### src/rtl/ls_pkg.sv
// Shared definitions for the Longstaff-Schwartz datapath: width constants,
// the evaluator FSM state type and the price clamp used by every stage that
// turns a wide signed accumulator back into a 12-bit price.
package ls_pkg;

  localparam int PRICE_W = 12;
  localparam int COEF_W  = 24;
  localparam int ACC_W   = 50;
  localparam int EXCNT_W = 8;

  typedef enum logic [1:0] {
    ST_IDLE  = 2'd0,
    ST_RUN   = 2'd1,
    ST_DRAIN = 2'd2
  } ls_state_t;

  // Saturate a signed accumulator into the unsigned price range [0, 2^PRICE_W-1].
  function automatic logic [PRICE_W-1:0] clamp_price(input logic signed [ACC_W-1:0] v);
    logic [PRICE_W-1:0] r;
    if (v[ACC_W-1]) begin
      r = '0;
    end else if (|v[ACC_W-2:PRICE_W]) begin
      r = '1;
    end else begin
      r = v[PRICE_W-1:0];
    end
    return r;
  endfunction

endpackage

### src/rtl/ls_poly2_eval.sv
// Three-stage evaluator of E = c0 + c1*x + c2*x^2 (coefficients Q.FRAC) with
// the exercise decision folded into the last stage.
//   S1: x, x^2, profit, future_cf
//   S2: c1*x, c2*x^2 (full precision)
//   S3: sum, floor shift, clamp, compare, registered outputs
// No backpressure: a valid sample moves one stage per clock.
module ls_poly2_eval
  import ls_pkg::*;
#(
  parameter int FRAC = 8
) (
  input  logic               clk,
  input  logic               rst_n,
  input  logic               in_valid,
  input  logic [PRICE_W-1:0] x,
  input  logic [PRICE_W-1:0] profit,
  input  logic [PRICE_W-1:0] future_cf,
  input  logic [COEF_W-1:0]  c0,
  input  logic [COEF_W-1:0]  c1,
  input  logic [COEF_W-1:0]  c2,
  output logic               front_busy,
  output logic               out_valid,
  output logic [PRICE_W-1:0] expected_profit,
  output logic               exercise,
  output logic [PRICE_W-1:0] cf_out
);

  localparam int X2_W = 2 * PRICE_W;
  localparam int P1_W = COEF_W + PRICE_W + 1;
  localparam int P2_W = COEF_W + X2_W + 1;

  // S1 registers
  logic               s1_valid;
  logic [PRICE_W-1:0] s1_x;
  logic [X2_W-1:0]    s1_x2;
  logic [PRICE_W-1:0] s1_profit;
  logic [PRICE_W-1:0] s1_cf;

  // S2 registers
  logic                   s2_valid;
  logic signed [P1_W-1:0] s2_p1;
  logic signed [P2_W-1:0] s2_p2;
  logic [PRICE_W-1:0]     s2_profit;
  logic [PRICE_W-1:0]     s2_cf;

  // Combinational operands, widened explicitly so no product loses bits
  logic [X2_W-1:0]         x_wide;
  logic [X2_W-1:0]         x2_c;
  logic signed [P1_W-1:0]  c1_ext;
  logic signed [P1_W-1:0]  x_ext;
  logic signed [P1_W-1:0]  p1_c;
  logic signed [P2_W-1:0]  c2_ext;
  logic signed [P2_W-1:0]  x2_ext;
  logic signed [P2_W-1:0]  p2_c;
  logic signed [ACC_W-1:0] c0_acc;
  logic signed [ACC_W-1:0] p1_acc;
  logic signed [ACC_W-1:0] p2_acc;
  logic signed [ACC_W-1:0] sum_c;
  logic signed [ACC_W-1:0] e_c;
  logic [PRICE_W-1:0]      ep_c;
  logic                    ex_c;
  logic [PRICE_W-1:0]      cf_c;

  assign x_wide = {{(X2_W-PRICE_W){1'b0}}, x};
  assign x2_c   = x_wide * x_wide;

  // x and x^2 are unsigned; a zero guard bit makes them non-negative signed operands.
  assign c1_ext = {{(P1_W-COEF_W){c1[COEF_W-1]}}, c1};
  assign x_ext  = {{(P1_W-PRICE_W){1'b0}}, s1_x};
  assign p1_c   = c1_ext * x_ext;
  assign c2_ext = {{(P2_W-COEF_W){c2[COEF_W-1]}}, c2};
  assign x2_ext = {{(P2_W-X2_W){1'b0}}, s1_x2};
  assign p2_c   = c2_ext * x2_ext;

  assign c0_acc = {{(ACC_W-COEF_W){c0[COEF_W-1]}}, c0};
  assign p1_acc = {{(ACC_W-P1_W){s2_p1[P1_W-1]}}, s2_p1};
  assign p2_acc = {{(ACC_W-P2_W){s2_p2[P2_W-1]}}, s2_p2};
  assign sum_c  = c0_acc + p1_acc + p2_acc;
  // Arithmetic shift floors toward minus infinity, matching the Q-format intent.
  assign e_c    = sum_c >>> FRAC;
  assign ep_c   = clamp_price(e_c);
  // Strict compare: a tie holds; a zero profit (out of the money) never exercises.
  assign ex_c   = (s2_profit != '0) && (s2_profit > ep_c);
  assign cf_c   = ex_c ? s2_profit : s2_cf;

  assign front_busy = s1_valid | s2_valid;

  // S1: capture the accepted sample together with its square
  always_ff @(posedge clk or negedge rst_n) begin
    if (!rst_n) begin
      s1_valid  <= 1'b0;
      s1_x      <= '0;
      s1_x2     <= '0;
      s1_profit <= '0;
      s1_cf     <= '0;
    end else begin
      s1_valid <= in_valid;
      if (in_valid) begin
        s1_x      <= x;
        s1_x2     <= x2_c;
        s1_profit <= profit;
        s1_cf     <= future_cf;
      end
    end
  end

  // S2: register both products
  always_ff @(posedge clk or negedge rst_n) begin
    if (!rst_n) begin
      s2_valid  <= 1'b0;
      s2_p1     <= '0;
      s2_p2     <= '0;
      s2_profit <= '0;
      s2_cf     <= '0;
    end else begin
      s2_valid <= s1_valid;
      if (s1_valid) begin
        s2_p1     <= p1_c;
        s2_p2     <= p2_c;
        s2_profit <= s1_profit;
        s2_cf     <= s1_cf;
      end
    end
  end

  // S3: sum, clamp, exercise decision and result strobe
  always_ff @(posedge clk or negedge rst_n) begin
    if (!rst_n) begin
      out_valid       <= 1'b0;
      expected_profit <= '0;
      exercise        <= 1'b0;
      cf_out          <= '0;
    end else begin
      out_valid <= s2_valid;
      if (s2_valid) begin
        expected_profit <= ep_c;
        exercise        <= ex_c;
        cf_out          <= cf_c;
      end
    end
  end

endmodule

### src/rtl/ls_exercise_eval.sv
// Early-exercise evaluator: latches a coefficient set, replays the N paths of
// one time step through ls_poly2_eval and pulses done after the last result.
// Optional feature macro: LS_EXCNT_EN adds the per-step exercise_count output.
// Handshake: a sample transfers on a clock edge where in_valid && in_ready;
// in_ready is high only in RUN and depends on state alone. Results carry no
// backpressure: out_valid is a one-cycle strobe per accepted sample.
module ls_exercise_eval
  import ls_pkg::*;
#(
  parameter int N    = 128,
  parameter int FRAC = 8
) (
  input  logic               clk,
  input  logic               rst_n,
  input  logic               coef_load,
  input  logic [COEF_W-1:0]  c0,
  input  logic [COEF_W-1:0]  c1,
  input  logic [COEF_W-1:0]  c2,
  input  logic               in_valid,
  output logic               in_ready,
  input  logic [PRICE_W-1:0] x,
  input  logic [PRICE_W-1:0] profit,
  input  logic [PRICE_W-1:0] future_cf,
  output logic               out_valid,
  output logic [PRICE_W-1:0] expected_profit,
  output logic               exercise,
  output logic [PRICE_W-1:0] cf_out,
  output logic               done,
`ifdef LS_EXCNT_EN
  output logic [EXCNT_W-1:0] exercise_count,
`endif
  output ls_state_t          fsm_state
);

  localparam int CNT_W = (N > 1) ? $clog2(N) : 1;
  localparam logic [CNT_W-1:0] LAST_IDX = CNT_W'(N - 1);

  ls_state_t         state;
  ls_state_t         state_nxt;
  logic [CNT_W-1:0]  sample_cnt;
  logic [COEF_W-1:0] c0_q;
  logic [COEF_W-1:0] c1_q;
  logic [COEF_W-1:0] c2_q;
  logic              coef_we;
  logic              drain_end;
  logic              accept;
  logic              last_accept;
  logic              front_busy;
  logic              pipe_last;

  assign in_ready    = (state == ST_RUN);
  assign accept      = in_valid && in_ready;
  assign last_accept = accept && (sample_cnt == LAST_IDX);
  // Only the final result is still in S3 and nothing follows it.
  assign pipe_last   = out_valid && !front_busy;
  assign fsm_state   = state;

  // Next-state logic: load -> run N samples -> drain -> idle
  always_comb begin
    state_nxt = state;
    coef_we   = 1'b0;
    drain_end = 1'b0;
    case (state)
      ST_IDLE: begin
        if (coef_load) begin
          coef_we   = 1'b1;
          state_nxt = ST_RUN;
        end
      end
      ST_RUN: begin
        if (last_accept) begin
          state_nxt = ST_DRAIN;
        end
      end
      ST_DRAIN: begin
        if (pipe_last) begin
          drain_end = 1'b1;
          state_nxt = ST_IDLE;
        end
      end
      default: begin
        state_nxt = ST_IDLE;
      end
    endcase
  end

  // State register and registered done pulse
  always_ff @(posedge clk or negedge rst_n) begin
    if (!rst_n) begin
      state <= ST_IDLE;
      done  <= 1'b0;
    end else begin
      state <= state_nxt;
      done  <= drain_end;
    end
  end

  // Sample counter: restarts with each coefficient load and wraps after the last path
  always_ff @(posedge clk or negedge rst_n) begin
    if (!rst_n) begin
      sample_cnt <= '0;
    end else if (coef_we) begin
      sample_cnt <= '0;
    end else if (accept) begin
      sample_cnt <= last_accept ? '0 : sample_cnt + 1'b1;
    end
  end

  // Coefficient latch, written only from IDLE so a step sees one stable set
  always_ff @(posedge clk or negedge rst_n) begin
    if (!rst_n) begin
      c0_q <= '0;
      c1_q <= '0;
      c2_q <= '0;
    end else if (coef_we) begin
      c0_q <= c0;
      c1_q <= c1;
      c2_q <= c2;
    end
  end

  ls_poly2_eval #(
    .FRAC (FRAC)
  ) u_poly (
    .clk             (clk),
    .rst_n           (rst_n),
    .in_valid        (accept),
    .x               (x),
    .profit          (profit),
    .future_cf       (future_cf),
    .c0              (c0_q),
    .c1              (c1_q),
    .c2              (c2_q),
    .front_busy      (front_busy),
    .out_valid       (out_valid),
    .expected_profit (expected_profit),
    .exercise        (exercise),
    .cf_out          (cf_out)
  );

`ifdef LS_EXCNT_EN
  // Exercise counter: cleared by a coefficient load, held after the step ends
  always_ff @(posedge clk or negedge rst_n) begin
    if (!rst_n) begin
      exercise_count <= '0;
    end else if (coef_we) begin
      exercise_count <= '0;
    end else if (out_valid && exercise) begin
      exercise_count <= exercise_count + 1'b1;
    end
  end
`endif

endmodule
### config.mk
export PLATFORM = asap7
export DESIGN_NAME = ls_exercise_eval
export DESIGN_NICKNAME = d
export VERILOG_FILES = /design/src/rtl/ls_pkg.sv /design/src/rtl/ls_poly2_eval.sv /design/src/rtl/ls_exercise_eval.sv
export SDC_FILE = /design/constraint.sdc
export NUM_CORES = 2
export LEC_CHECK = 0
export BUFFER_PORTS_ARGS = -buffer_cell BUFx4_ASAP7_75t_R
export CAP_MARGIN = 20
export CORE_MARGIN = 1
export CORE_UTILIZATION = 55
export CORNER = TC
export CTS_CLUSTER_DIAMETER = 8
export DETAILED_ROUTE_END_ITERATION = 6
export GPL_ROUTABILITY_DRIVEN = 0
export PLACE_DENSITY = 0.74
export SLEW_MARGIN = 40
export SYNTH_ARGS = -nofsm -noshare
export SYNTH_HDL_FRONTEND = slang
export SYNTH_SLANG_ARGS = --single-unit
### constraint.sdc
# times in ps, capacitances in fF
create_clock -name clk -period 1880 [get_ports clk]
set_input_delay 188 -clock clk [delete_from_list [all_inputs] [get_ports clk]]
set_output_delay 188 -clock clk [all_outputs]
set_load 1 [all_outputs]
==> results.py <==
metrics = {
    "die": {
        "chipHeight_um": 38.6,
        "initial_utilization": 0.553,
        "die_area_um2": 1490,
        "coreArea_um2": 1330,
        "die_w_um": 38.6,
        "rows": 135,
        "pin_count": 142,
    },
    "timing": {
        "tns_ps": 0,
        "tightest_slew_ps": 190,
        "slew_headroom": 0.407,
        "rsz0062_at_grt": "no",
        "fin_skew_ps": 13.4,
        "setup_violations": 0,
        "fmax_mhz": 809,
        "period_share": 0.657,
        "hold_viol": 0,
        "drv_slew": 0,
        "period_needed_ps": 1236,
    },
    "clock_tree": {
        "root_buffer": "BUFx8",
        "postCtsSetupBuffers": 0,
        "cts-resized-gates": 0,
        "h-tree-depth": 2,
        "cts.sinks": 278,
        "clk_latency_ps": 103,
        "tritoncts": "done",
        "cts_hold_buf": 0,
        "cts_buffer_depth": 3,
        "path_clk_slew_ps": 15,
        "numCtsBuffers": 36,
    },
    "detailed_routing": {
        "wirelength_um": 15700,
        "drt_iter0_drc": 1450,
        "avgViaCountPerCell": 7.29,
        "wire_per_inst_um": 2.25,
        "vias": 50900,
        "drc": 0,
        "drtAntennaViolNets": 0,
        "first_pass_iters": 5,
    },
    "yosys": {
        "ys.flop_type": "DFFASRHQNx1",
        "ys_seq_elements": 278,
        "yosys.cell_types.count": 49,
        "async_flop_share": 1.00,
        "synth_top_area_share": 0.220,
        "yosysTopAreaCell": "FAx1",
        "yosys-top-cells-area": "FAx1 22%, DFFASRHQNx1 14%, NOR2x1 11%, INVx1 8.6%, XNOR2x2 7.4%",
        "netlist_instances": 6391,
        "syn_area_um2": 737,
        "yosysSeqAreaShare": 0.143,
        "avgSynthCellArea_um2": 0.115,
        "yosys_warnings": 1,
    },
    "worst_setup_path": {
        "required_ps": 1955,
        "critPathBufInv": 4,
        "slowest_stage": "FAx1",
        "cp-start-kind": "flip-flop",
        "arrival_ps": 1311,
        "cp_slowest_stage_delay_ps": 138,
        "crit_type": "flip-flop to flip-flop",
        "crit_path_max_fanout": 13,
        "crit_chain": "NOR2x1 > FAx1 > INVx1 > FAx1 > XNOR2x2 > OR3x1 > INVx1 > FAx1 > INVx1 > AND2x2 > FAx1 > INVx1 > XNOR2x2 > OR4x1 > OA211x2 > OA31x2 > MAJx2 > OA21x2 > OA31x2 > OA21x2 > OA211x2 > OR4x1 > OA211x2 > AOI21x1",
        "end_kind": "flip-flop",
        "critical_path.top_delay_family": "adder cells",
    },
    "global_routing": {
        "grt_max_degree": 71,
        "grt_usage": 0.129,
        "grt_pass1_wl_um": 25100,
        "grt_pass1_vias": 48000,
        "gr-total-overflow": 0,
    },
    "job": {
        "maxCapViolations": 0,
    },
    "outcome": {
        "status": "finished clean",
    },
    "final_layout": {
        "insertedDiodeCount": 0,
        "layout-drive-gt1-share": 0.290,
        "utilization": 0.588,
        "area_growth_pct": 6.29,
        "final_cell_mix": "1444 x INVx1, 887 x NOR2x1, 796 x FAx1, 340 x AND2x2, 340 x XNOR2x2",
        "layout.nets": 7533,
        "final_common_cell": "INVx1",
    },
    "power_and_ir_drop": {
        "p_leak_nw": 839,
        "power_w": 0.000595,
        "vdd_drop_max_mv": 1.18,
        "power.density_nw_per_um2": 759,
    },
    "placed_design": {
        "io_buffer_count": 141,
        "dp_hpwl_um": 12800,
    },
    "hold_path": {
        "hp-class": "flip-flop to flip-flop",
    },
}
## logic make-up (layout without fill, tap and decap cells)
family | Yosys count | count (layout) | share of synthesized area
buf+inv | 1796 | 1780 | 0.121
compound gates | 784 | 784 | 0.123
simple gates | 2052 | 2052 | 0.249
other cells | 1 | 279 | 0.0000593
xor+xnor | 538 | 538 | 0.117
flops | 278 | 278 | 0.143
fa+ha+maj | 942 | 942 | 0.246
## worst paths after layout
path / startpoint / end / slack (ps) / cells after the start
min: u_poly.s1_cf[0]$_DFFE_PN0P_ / u_poly.s2_cf[0]$_DFFE_PN0P_ / 59 / 1
max: u_poly.s1_x2[6]$_DFFE_PN0P_ / u_poly.s2_p2[47]$_DFFE_PN0P_ / 644 / 24
min in group asynchronous: rst_n / c1_q[16]$_DFFE_PN0P_ / 87 / 1
max reg2reg: u_poly.s1_x2[6]$_DFFE_PN0P_ / u_poly.s2_p2[47]$_DFFE_PN0P_ / 644 / 24
min reg2reg: u_poly.s1_cf[0]$_DFFE_PN0P_ / u_poly.s2_cf[0]$_DFFE_PN0P_ / 59 / 1
max in group asynchronous: rst_n / c0_q[17]$_DFFE_PN0P_ / 1537 / 5
## final cells by class
cell class                 instances  area [um^2]
tap                              338         9.86
timing repair buffer             266         30.4
inverter                        1448         63.4
fill                            6968          549
tie                              279         12.2
clock buffer                      39         11.5
clock inverter                    27         8.31
sequential                       278          105
multi-input combinational       4316          542
## cell usage after synthesis, types with 2 or more instances
library cell,instances
AO21x1,312
OA22x2,11
OAI22x1,5
AOI22x1,4
NAND3x1,10
BUFx2,332
INVx1,1448
BUFx3,11
OA33x2,2
AND5x1,15
AO22x1,8
AND2x2,340
AOI211x1,18
OR2x2,258
BUFx6f,4
OA222x2,3
AND4x2,3
OR3x1,134
AND3x1,74
OR5x1,15
OAI21x1,43
AOI21x1,47
XNOR2x2,340
NAND2x2,2
DFFASRHQNx1,278
NOR3x1,13
NOR2x1,887
FAx1,796
MAJx2,146
OA211x2,55
OA21x2,173
AO31x2,14
AO211x2,13
OA31x2,37
NAND2x1,191
AND4x1,53
XNOR2x1,4
AO221x1,17
AO32x1,7
OR4x1,55
XOR2x2,193
AOI221x1,13
## layer usage
| layer | up-vias | wire [um] | track usage |
|---|---|---|---|
| M7 | - | 0 | 0 |
| M1 | 17700 | - | - |
| M4 | 238 | 2080 | 0.0289 |
| M5 | 4 | 283 | 0.0163 |
| M2 | 29500 | 5200 | 0.309 |
| M6 | 0 | 6 | 0 |
| M3 | 3435 | 8120 | 0.273 |
## power by group
part / leakage [nW] / internal [W] / switching [W]
Sequential: 45.3 / 0.000114 / 0.000000224
Combinational: 768 / 0.000116 / 0.0000997
Clock: 25.1 / 0.000148 / 0.000117
## state kept, by name (all words and copies together) (netlist names)
| signal | cells |
|---|---|
| u_poly.s1_profit | 12 |
| fsm_state | 2 |
| c0_q | 24 |
| u_poly.s1_cf | 12 |
| u_poly.s1_x | 11 |
| u_poly.s1_x2 | 23 |
| u_poly.s2_p1 | 37 |
| c2_q | 24 |
| u_poly.cf_out | 12 |
| u_poly.s2_cf | 12 |
| u_poly.out_valid | 1 |
| u_poly.s2_p2 | 49 |
| u_poly.s1_valid | 1 |
| done | 1 |
| u_poly.exercise | 1 |
| u_poly.s2_profit | 12 |
| u_poly.expected_profit | 12 |
| sample_cnt | 7 |
| c1_q | 24 |
| u_poly.s2_valid | 1 |
## per-stage QoR
| stage | instance area [um^2] | std cells | hold WS (ps) | setup slack [ps] |
|---|---|---|---|---|
| global placement | 754 | 6869 | 59.4 | 671 |
| CTS | 780 | 6971 | 58.4 | 646 |
| detailed placement | 760 | 6905 | 60.0 | 651 |
| finish | 784 | 6991 | 59.0 | 644 |
| floorplan | 749 | 6669 | 56.2 | 783 |
| global route | 784 | 6991 | 58.8 | 595 |
Note: power is estimated with default switching activity, not from simulation.
